## config.mk

```make
export PLATFORM = asap7
export DESIGN_NAME = sca_writeback
export DESIGN_NICKNAME = d
export VERILOG_FILES = /design/src/rtl/sca_writeback.sv
export SDC_FILE = /design/constraint.sdc
export NUM_CORES = 1
export LEC_CHECK = 0
export BUFFER_PORTS_ARGS = -buffer_cell BUFx4_ASAP7_75t_R
export CORE_ASPECT_RATIO = 1.25
export CORE_UTILIZATION = 35
export CORNER = BC
export CTS_CLUSTER_DIAMETER = 8
export DETAILED_ROUTE_END_ITERATION = 10
export PLACE_DENSITY = 0.57
export SLEW_MARGIN = 20
export SYNTH_ARGS = -nofsm -noshare
export SYNTH_HDL_FRONTEND = slang
export SYNTH_SLANG_ARGS = --single-unit
```

## constraint.sdc

```tcl
# times in ps, capacitances in fF
create_clock -name clk -period 260 [get_ports clk]
set_input_delay 26 -clock clk [delete_from_list [all_inputs] [get_ports clk]]
set_output_delay 26 -clock clk [all_outputs]
set_load 2 [all_outputs]
```

## src/rtl/sca_writeback.sv

```systemverilog
// Scalar write-back queue: merges ALU and load results into one ordered register-bank
// write per cycle and reports to decode whether a register still has a write queued.
module sca_writeback #(
   parameter int DEPTH = 4,
   parameter int DW    = 8,
   parameter int AW    = 3
) (
   input  logic                     clk,
   input  logic                     rst,
   input  logic                     alu_valid,
   input  logic [AW-1:0]            alu_dir,
   input  logic [DW-1:0]            alu_data,
   input  logic                     mem_valid,
   input  logic [AW-1:0]            mem_dir,
   input  logic [DW-1:0]            mem_data,
   output logic                     stall,
   input  logic [AW-1:0]            chk_dir,
   output logic                     chk_pending,
   output logic                     reg_wr,
   output logic [AW-1:0]            dir_wrs,
   output logic [DW-1:0]            data_wr,
   output logic [$clog2(DEPTH):0]   count,
   output logic                     ovf
);
   localparam int PW = $clog2(DEPTH);
   localparam int CW = PW + 1;

   logic [AW-1:0] dir_mem_r  [DEPTH];
   logic [DW-1:0] data_mem_r [DEPTH];
   logic [PW-1:0] rd_ptr_r;
   logic [PW-1:0] wr_ptr_r;
   logic [CW-1:0] count_r;
   logic          reg_wr_r;
   logic [AW-1:0] dir_wrs_r;
   logic [DW-1:0] data_wr_r;
   logic          ovf_r;

   logic          pop_s;
   logic [CW:0]   free_s;
   logic          mem_acc_s;
   logic          alu_acc_s;
   logic          drop_s;
   logic [PW-1:0] alu_slot_s;
   logic [CW-1:0] count_next_s;
   logic          pending_s;

   // Admission: free slots include the one released by this edge's pop; mem is served before ALU.
   always_comb begin
      pop_s  = (count_r != {CW{1'b0}});
      free_s = (CW+1)'(DEPTH) - {1'b0, count_r} + {{CW{1'b0}}, pop_s};
      if (mem_valid && (free_s != {(CW+1){1'b0}})) begin
         mem_acc_s = 1'b1;
      end else begin
         mem_acc_s = 1'b0;
      end
      if (alu_valid && (free_s > {{CW{1'b0}}, mem_acc_s})) begin
         alu_acc_s = 1'b1;
      end else begin
         alu_acc_s = 1'b0;
      end
      drop_s       = (mem_valid & ~mem_acc_s) | (alu_valid & ~alu_acc_s);
      alu_slot_s   = wr_ptr_r + PW'(mem_acc_s);
      count_next_s = count_r + CW'(mem_acc_s) + CW'(alu_acc_s) - CW'(pop_s);
   end

   // Entry storage; contents past the occupancy are never observed, so no reset is needed.
   always_ff @(posedge clk) begin
      if (mem_acc_s) begin
         dir_mem_r[wr_ptr_r]  <= mem_dir;
         data_mem_r[wr_ptr_r] <= mem_data;
      end
      if (alu_acc_s) begin
         dir_mem_r[alu_slot_s]  <= alu_dir;
         data_mem_r[alu_slot_s] <= alu_data;
      end
   end

   // Pointers, occupancy, registered bank write port and sticky overflow.
   always_ff @(posedge clk or posedge rst) begin
      if (rst) begin
         rd_ptr_r  <= {PW{1'b0}};
         wr_ptr_r  <= {PW{1'b0}};
         count_r   <= {CW{1'b0}};
         reg_wr_r  <= 1'b0;
         dir_wrs_r <= {AW{1'b0}};
         data_wr_r <= {DW{1'b0}};
         ovf_r     <= 1'b0;
      end else begin
         rd_ptr_r <= rd_ptr_r + PW'(pop_s);
         wr_ptr_r <= wr_ptr_r + PW'(mem_acc_s) + PW'(alu_acc_s);
         count_r  <= count_next_s;
         if (pop_s) begin
            reg_wr_r  <= 1'b1;
            dir_wrs_r <= dir_mem_r[rd_ptr_r];
            data_wr_r <= data_mem_r[rd_ptr_r];
         end else begin
            reg_wr_r  <= 1'b0;
         end
         if (drop_s) begin
            ovf_r <= 1'b1;
         end
      end
   end

   // Pending lookup over occupied entries only; the issued entry has already left the queue.
   always_comb begin
      pending_s = 1'b0;
      for (int i = 0; i < DEPTH; i++) begin
         if ((CW'(i) < count_r) && (dir_mem_r[rd_ptr_r + PW'(i)] == chk_dir)) begin
            pending_s = 1'b1;
         end else begin
            pending_s = pending_s;
         end
      end
   end

   assign stall       = (count_r > CW'(DEPTH - 2));
   assign chk_pending = pending_s;
   assign count       = count_r;
   assign reg_wr      = reg_wr_r;
   assign dir_wrs     = dir_wrs_r;
   assign data_wr     = data_wr_r;
   assign ovf         = ovf_r;

endmodule

```

==> results of run 1 <==
==> placed cells by master, fill, tap and decap left out, drive strengths merged, types with 24 or more instances in the layout <==
master / synthesis / routed
BUF: 30 / 95
OA21: 54 / 54
DFFHQN: 44 / 44
NAND2: 43 / 43
INV: 38 / 40
AND2: 27 / 27
OR3: 27 / 27
AO21: 25 / 25
AND3: 24 / 24
==> through the flow <==
step	setup slack, ps	utilization	power (mW)
after floorplan	1.29	-	2.53
after global placement	17.3	0.405	2.78
after detailed placement	17.2	0.405	2.80
after CTS	-28.2	0.423	3.10
after global routing	-36.0	0.423	3.20
final	-26.3	0.423	3.09
==> state kept, by name, indices dropped and copies added, names as in the netlist <==
name	cells
dir_wrs	3
count	3
data_wr	8
ovf	1
wr_ptr_r	2
rd_ptr_r	2
dir_mem_r	12
data_mem_r	32
reg_wr	1
==> critical path: cells and delay by family (launching register included) <==
| kind | cells | cell delay, ps |
|---|---|---|
| compound gates | 3 | 76 |
| flops | 1 | 55 |
| buf+inv | 2 | 35 |
| simple gates | 2 | 32 |
| xor+xnor | 1 | 15 |
==> worst paths after layout <==
check,cells past startpoint,from,slack (ps),end
setup / recovery,8,rd_ptr_r[0],-26,chk_pending
min in group asynchronous,2,rst,13,data_wr[6]
max in group asynchronous,2,rst,226,count[2]
hold reg to reg,1,ovf,38,ovf
setup reg to reg,8,count[1],22,count[2]
hold / removal,3,alu_data[7],11,data_mem_r[0][7]
==> layout make-up <==
cell class	count	area, um2
clock buffer	14	1.49
clock inverter	2	0.175
fill	835	91.8
inverter	38	1.82
multi-input combinational	304	31.7
sequential	64	20.4
tap	104	3.03
tie	20	0.875
timing repair buffer	81	7.89
==> cells by family (layout without fill, tap and decap cells) <==
logic type	after synthesis	in the layout
other	1	20
buffers and inverters	68	135
and+or+nand+nor	149	149
xor gates and xnor gates	20	20
DFF	64	64
adders and majority gates	5	5
AOI/OAI and AO/OA	130	130
==> layer usage <==
metal  vias to the layer above  share of wire
M7                           -              0
M6                           0              0
M5                           0          0.024
M4                          27          0.059
M3                         158           0.49
M2                        2178           0.43
M1                        1605              -
==> what timing repair did <==
item                                   in CTS  in global routing
pin swaps                                   1                  0
setup endpoints to repair                   1                  1
hold buffers                               11                  0
setup buffers                               2                  0
resized for setup                           5                  1
endpoints found under the hold margin      22                  0
gates cloned                                1                  0
==> report_power, final <==
part / internal (mW) / total (mW) / leakage [nW] / switching, mW
clock: 0.137 / 0.277 / 1.26 / 0.140
combinational: 1.07 / 1.89 / 30.9 / 0.822
sequential: 0.738 / 0.925 / 8.90 / 0.186
==> reports/qor.csv, run 1 <==
stage,metric,value,unit
status,status,finished with violations,
status,violated checks,setup timing,
drt,Routed WL,1.17,mm
yosys,Yosys top cell by area,DFFHQNx1,
clock_network,Worst-Skew Late Latency,47,ps
yosys,post-synthesis cell area,56.6,um2
yosys,simple-gate share of the synthesized area,0.235,
pwr,leak pwr,41.1,nW
timing,fin. max-slew vios,0,
timing,worst slew pin tran,124,ps
timing,Final setup viols,1,
drt,DRC viols,0,
yosys,Synth cell types,34,
floorplan,Ports,47,
layout,Layout Cells excl Fill,627,
pwr,pwr dens,45900,mW/mm2
floorplan,Die ar.,217,um2
drt,M2 wire length,503,um
place,IO Port Bufs,46,
yosys,xor and xnor area share after synthesis,0.0569,
global_route,GRT busiest layer,M2,
global_route,first-pass GRT wire length,1.88,mm
floorplan,core footprint,159,um2
clock_network,clk slew on worst S/H paths,16,ps
setup_path,CP arrival,260,ps
setup_path,max incr delay on CP,55,ps
clock_network,CTS root buffer,BUFx4,
global_route,M3 Use GR,0.135,
floorplan,Initial Utilization,0.356,
setup_path,CP endpoint kind,output port,
timing,RSZ-0062 raised after global routing,true,
yosys,Synth top area share,0.227,
min_path,worst hold path type,input pin to flip-flop,
floorplan,# rows,52,
clock_network,CTS tree,done,
global_route,GR Util All Layers,0.0685,
global_route,Overflow after GRT,0,
yosys,"top cells by count, synth","OA21x2 (54), DFFHQNx1 (44), NAND2x1 (43)",
layout,Final Cell Area,67.4,um2
setup_path,Crit Path Category,flip-flop to output port,
timing,final worst setup slack,-26.3,ps
yosys,largest family of logic cells by synthesized area,compound AO/OA/AOI/OAI gates,
global_route,vias in the first global route,3761,
layout,Antenna diodes,0,
yosys,asr flop ratio synth,0.313,
timing,Final period util,1.10,
setup_path,Critical Path RT,234,ps
setup_path,largest fanout on the critical path,5,
setup_path,Slowest cell on crit path,DFFASRHQNx1,
drt,routed vias/inst,6.33,
timing,Max Clock Freq,3490,MHz
layout,fraction of layout cells with a size suffix above 1,0.446,
timing,skew final,2.58,ps
global_route,largest net degree at the start of global routing,23,
setup_path,CP Launch Type,flip-flop,
floorplan,chip height,16.2,um
layout,area grow syn2layout,19.0,%
drt,routed wl M4,69,um
timing,hold_ws,10.9,ps
drt,Starting DRT DRC Count,70,
place,Placer Congestion,0.528,
yosys,synth top area cells,"DFFHQNx1 (23%), DFFASRHQNx1 (13%), OA21x2 (9.7%)",
drt,M3 wire len,574,um
clock_network,CTS Buffer Depth,2,
pwr,Peak VDD IR,6.97,mV
floorplan,chip width,13.4,um
global_route,routing usage on M4,0.0214,
setup_path,critical-path cell list,BUFx3 -> NAND2x2 -> OA211x2 -> AO21x2 -> XNOR2x1 -> OA211x2 -> OR4x1 -> BUFx4f,
yosys,adder-cell share of the synthesized area,0.0155,
place,hpwl dp,907,um
run,number of max-cap violations,0,
drt,1st-pass router iterations,3,
yosys,number of synthesized register bits,64,
drt,routed vias,3968,
clock_network,H-tree depth,3,
global_route,M2 Track Usage GR,0.157,
yosys,compound-cell area share of the yosys netlist,0.251,
yosys,top_reg_cell synth,DFFHQNx1,
clock_network,clk sinks,64,
clock_network,CTS buffer count,9,
setup_path,"Top cell by count, worst path",OA211x2,
drt,DRT antenna net count,0,
place,cell count after placement,597,
yosys,Mean Syn Cell Area,0.130,um2
layout,nets@finish,550,
timing,max_slew headroom,0.611,
drt,WL/cell,1.87,um
yosys,"count leader, synth",OA21x2,
yosys,synth warn,1,
place,Placed Area,64.5,um2
yosys,Synth Instances,437,
yosys,"Seq/Total Area, Yosys",0.361,
timing,minimum clock period,286,ps
timing,Sum Neg Setup Slack,-26.3,ps
timing,Final Hold Vio Count,0,
(Power assumes the default switching activity.)
==> inputs of run 2 (changes only) <==
==> constraint.sdc (replaced) <==
# times in ps, capacitances in fF
create_clock -name clk -period 260 [get_ports clk]
set_input_delay 52 -clock clk [delete_from_list [all_inputs] [get_ports clk]]
set_output_delay 52 -clock clk [all_outputs]
set_load 2 [all_outputs]
==> reports/qor.csv, run 2 (synthesized netlist as in run 1, its figures left out) <==
stage,metric,value,unit
layout,Layout Cells excl Fill,617,
timing,Max Clock Freq,3260,MHz
drt,DRT antenna net count,0,
clock_network,CTS Buffer Depth,2,
drt,Starting DRT DRC Count,79,
global_route,largest net degree at the start of global routing,23,
timing,max_slew headroom,0.593,
drt,routed vias/inst,6.32,
drt,routed vias,3898,
timing,minimum clock period,307,ps
pwr,Peak VDD IR,7.39,mV
timing,RSZ-0062 raised after global routing,true,
clock_network,H-tree depth,3,
clock_network,Worst-Skew Late Latency,46,ps
layout,fraction of layout cells with a size suffix above 1,0.435,
setup_path,CP arrival,255,ps
pwr,Int Pwr,1.95,mW
drt,1st-pass router iterations,3,
timing,Final Hold Vio Count,0,
floorplan,Ports,47,
clock_network,CTS tree,done,
global_route,first-pass GRT wire length,1.88,mm
layout,number of flip-flops in the largest register,32,
layout,Final Cell Area,67.0,um2
pwr,Clk network pwr share,0.089,
timing,worst slew pin tran,130,ps
status,status,finished with violations,
pwr,leak pwr,41.1,nW
layout,most flop-heavy register,data_mem_r,
clock_network,CTS buffer count,9,
place,hpwl dp,906,um
layout,nets@finish,540,
clock_network,clk slew on worst S/H paths,18,ps
pwr,sw power,1.15,mW
layout,Antenna diodes,0,
floorplan,core footprint,159,um2
timing,Final period util,1.18,
pwr,Sw Share,0.372,
pwr,combinational power share,0.616,
drt,Routed WL,1.17,mm
layout,Fillers,808,
global_route,Overflow after GRT,0,
global_route,vias in the first global route,3819,
floorplan,chip height,16.2,um
setup_path,CP Launch Type,flip-flop,
timing,fin. max-slew vios,0,
layout,area grow syn2layout,18.3,%
setup_path,largest fanout on the critical path,11,
place,Placed Area,64.7,um2
place,IO Port Bufs,46,
pwr,pwr dens,46400,mW/mm2
floorplan,# rows,52,
timing,final worst setup slack,-46.6,ps
floorplan,Die ar.,217,um2
setup_path,CP endpoint kind,output port,
place,cell count after placement,598,
setup_path,Crit Path Category,flip-flop to output port,
layout,most frequent cells in the layout,"BUFx4 (55), OA21x2 (54), DFFHQNx1 (44), NAND2x1 (43), INVx1 (32)",
clock_network,hold_buf cts,0,
status,violated checks,setup timing,
timing,Final setup viols,1,
floorplan,chip width,13.4,um
global_route,GR Util All Layers,0.0686,
drt,WL/cell,1.90,um
floorplan,Initial Utilization,0.356,
drt,DRC viols,0,
timing,skew final,2.94,ps
layout,"commonest non-fill, non-tap cell in the layout",BUFx4,
setup_path,Critical Path RT,208,ps
place,Placer Congestion,0.527,
min_path,worst hold path type,input pin to flip-flop,
clock_network,CTS root buffer,BUFx4,
clock_network,clk sinks,64,
pwr,Sequential Power Share,0.295,
run,number of max-cap violations,0,
-- run 2: cell types whose count changed in the layout (fill, tap and decap cells not counted), sizes merged --
cell  previous run  this run
BUF             95        83
INV             40        42
-- run 2: critical path: stages (launching register included) --
cell	delay (ps)
DFFASRHQNx1	44
BUFx6f	18
BUFx12f	15
AND2x2	15
AOI21x1	14
XNOR2x2	27
AND3x1	11
OA211x2	21
OR4x1	22
BUFx4	20
-- run 2: cell type report --
cell class / instances / area (um2) / share of cell area
Multi-Input combinational cell: 304 / 31.7 / 0.473
Sequential cell: 64 / 20.4 / 0.305
Timing Repair Buffer: 71 / 7.46 / 0.111
Tap cell: 104 / 3.03 / 0.0453
Inverter: 38 / 1.84 / 0.0274
Clock buffer: 12 / 1.34 / 0.0200
Tie cell: 20 / 0.875 / 0.0131
Clock inverter: 4 / 0.335 / 0.00501
-- run 2: worst paths after layout --
check	from	end	slack (ps)	cells past startpoint
worst max-delay path	rd_ptr_r[0]	chk_pending	-47	9
worst max register to register	count[1]	count[2]	18	9
min in group asynchronous	rst	reg_wr	41	2
max in group asynchronous	rst	wr_ptr_r[0]	197	2
worst min-delay path	alu_data[5]	data_mem_r[2][5]	25	2
worst min register to register	ovf	ovf	38	1
-- run 2: metal layers --
layer | global-route usage | wire length (um) | share of wire
M2 | 0.156 | 500 | 0.43
M7 | 0 | 0 | 0
M4 | 0.0182 | 69 | 0.059
M6 | 0 | 0 | 0
M5 | 0.0232 | 36 | 0.031
M3 | 0.137 | 565 | 0.48
-- run 2: power groups by stage --
stage	Clock, mW	Combinational, mW	Sequential (mW)
finish	0.277	1.91	0.916
global route	0.293	2.00	0.928
CTS	0.282	1.92	0.915
detailed placement	0	1.88	0.932
global placement	0	1.86	0.931
floorplan	0	1.63	0.905
-- run 2: through the flow --
| step | hold WS, ps | setup TNS (ps) | worst slack, ps | total power, mW | util |
|---|---|---|---|---|---|
| global placement | 37.5 | -4.32 | -4.32 | 2.79 | 0.406 |
| floorplan | 35.9 | 0 | 1.29 | 2.53 | - |
| detailed placement | 37.6 | -5.73 | -5.73 | 2.81 | 0.406 |
| finish | 24.9 | -46.6 | -46.6 | 3.11 | 0.421 |
| CTS | 23.3 | -47.1 | -47.1 | 3.12 | 0.420 |
| global route | 22.0 | -54.5 | -54.5 | 3.22 | 0.421 |
-- run 2: what timing repair did --
item / 4_1_cts / 5_1_grt
setup buffers: 3 / 0
setup endpoints to repair: 1 / 1
gates resized for setup: 6 / 1
==> inputs of run 3 (changes only) <==
--- a/config.mk
+++ b/config.mk
@@ -11,6 +11,7 @@
 export CORNER = BC
 export CTS_CLUSTER_DIAMETER = 8
 export DETAILED_ROUTE_END_ITERATION = 10
+export MAX_ROUTING_LAYER = M5
 export PLACE_DENSITY = 0.57
 export SLEW_MARGIN = 20
 export SYNTH_ARGS = -nofsm -noshare
==> reports/qor.csv, run 3 (synthesized netlist as in run 1, its figures left out) <==
stage,metric,value,unit
status,status,finished with violations,
status,violated checks,setup timing,
setup_path,CP Launch Type,flip-flop,
timing,final worst setup slack,-45.4,ps
drt,M2 wire length,507,um
global_route,first-pass GRT wire length,1.85,mm
min_path,worst hold path type,input pin to flip-flop,
setup_path,CP arrival,253,ps
timing,Final setup viols,1,
place,DP Worst Slack,-1.61,ps
clock_network,clk slew on worst S/H paths,19,ps
layout,nets@finish,542,
timing,max_slew headroom,0.598,
layout,Final Cell Area,67.6,um2
drt,Routed WL,1.16,mm
layout,most frequent cells in the layout,"OA21x2 (54), BUFx4 (54), DFFHQNx1 (44), NAND2x1 (43), INVx1 (33)",
pwr,Sw Share,0.364,
timing,Max Clock Freq,3270,MHz
layout,Fillers,813,
timing,minimum clock period,305,ps
global_route,Overflow after GRT,0,
setup_path,CP endpoint kind,output port,
timing,Final Hold Vio Count,0,
pwr,pwr dens,47200,mW/mm2
drt,1st-pass router iterations,3,
clock_network,H-tree depth,3,
place,Placed Area,64.9,um2
timing,RSZ-0062 raised after global routing,true,
pwr,leak pwr,41.7,nW
drt,Starting DRT DRC Count,85,
place,IO Port Bufs,46,
pwr,sw power,1.16,mW
floorplan,Die ar.,217,um2
place,hpwl dp,887,um
drt,routed wl M4,63,um
layout,final core occ,0.425,
global_route,GR Util All Layers,0.0885,
global_route,vias in the first global route,3701,
layout,number of flip-flops in the largest register,32,
clock_network,hold_buf cts,0,
drt,routed vias,3945,
timing,skew final,3.36,ps
timing,worst slew pin tran,129,ps
pwr,Int Pwr,2.03,mW
pwr,Sequential Power Share,0.287,
clock_network,clk sinks,64,
floorplan,Initial Utilization,0.356,
clock_network,CTS buffer count,9,
pwr,combinational power share,0.600,
layout,Antenna diodes,0,
clock_network,CTS Buffer Depth,2,
pwr,Clk network pwr share,0.113,
drt,DRC viols,0,
setup_path,Critical Path RT,208,ps
drt,routed vias/inst,6.37,
drt,DRT antenna net count,0,
pwr,Peak VDD IR,7.43,mV
layout,area grow syn2layout,19.4,%
layout,fraction of layout cells with a size suffix above 1,0.433,
clock_network,CTS root buffer,BUFx4,
clock_network,CTS tree,done,
floorplan,chip height,16.2,um
clock_network,Worst-Skew Late Latency,47,ps
setup_path,largest fanout on the critical path,6,
drt,M3 wire len,548,um
timing,fin. max-slew vios,0,
drt,WL/cell,1.87,um
run,number of max-cap violations,0,
place,Placer Congestion,0.545,
floorplan,core footprint,159,um2
global_route,largest net degree at the start of global routing,23,
floorplan,Ports,47,
floorplan,# rows,52,
setup_path,Crit Path Category,flip-flop to output port,
timing,Final period util,1.17,
floorplan,chip width,13.4,um
layout,most flop-heavy register,data_mem_r,
==> run 3: power groups by stage <==
stage	clock, mW	sequential, mW	combinational [mW]
floorplan	0	0.905	1.63
global placement	0	0.927	1.88
detailed placement	0	0.927	1.89
CTS	0.366	0.914	1.92
global route	0.379	0.927	2.00
finish	0.362	0.915	1.91
==> run 3: cell type report <==
class | instances | area [um2] | share of cell area
well taps | 104 | 3.03 | 0.0449
repair buffers | 73 | 7.52 | 0.111
multi-input cells | 304 | 31.7 | 0.468
flip-flops and latches | 64 | 20.4 | 0.302
clock buffers | 12 | 1.91 | 0.0283
clock inverters | 4 | 0.365 | 0.00539
tie cells | 20 | 0.875 | 0.0129
inverters | 38 | 1.82 | 0.0270
==> run 3: worst max-delay path, cell delays in order, from the launching register on <==
cell and delay, ps:
DFFASRHQNx1 47, BUFx6f 19, BUFx6f 14, AND2x2 15, AO21x1 19, XOR2x2 19
AND3x1 12, OA211x2 21, OR4x1 24, BUFx4f 15
==> run 3: worst paths after layout <==
| path | from | endpoint | slack, ps | cells after the start |
|---|---|---|---|---|
| max in group asynchronous | rst | rd_ptr_r[0] | 198 | 2 |
| min in group asynchronous | rst | reg_wr | 39 | 2 |
| worst max register to register | count[2] | data_mem_r[3][5] | 16 | 9 |
| worst max-delay path | rd_ptr_r[0] | chk_pending | -45 | 9 |
| worst min register to register | ovf | ovf | 38 | 1 |
| worst min-delay path | alu_data[5] | data_mem_r[2][5] | 24 | 2 |
==> run 3: timing repair <==
action,CTS,global route
setup buffers,2,0
gates resized for setup,7,1
cloned,1,0
setup endpoints to repair,1,1
pin swaps,1,1
==> run 3: layer usage <==
metal | GRT usage | vias up | part of all wire
M1 | - | 1589 | -
M2 | 0.159 | 2180 | 0.44
M3 | 0.131 | 147 | 0.47
M4 | 0.0201 | 29 | 0.054
M5 | 0.0223 | 0 | 0.032
M6 | - | 0 | 0
M7 | - | - | 0
==> run 3: through the flow <==
| step | power (mW) | hold WS, ps | cells | TNS, ps |
|---|---|---|---|---|
| 2_1_floorplan | 2.53 | 35.9 | 456 | 0 |
| 3_3_place_gp | 2.80 | 37.6 | 600 | -0.151 |
| 3_5_place_dp | 2.81 | 38.6 | 600 | -1.61 |
| 4_1_cts | 3.20 | 22.7 | 619 | -47.5 |
| 5_1_grt | 3.30 | 19.5 | 619 | -54.0 |
| 6_report | 3.19 | 24.1 | 619 | -45.4 |
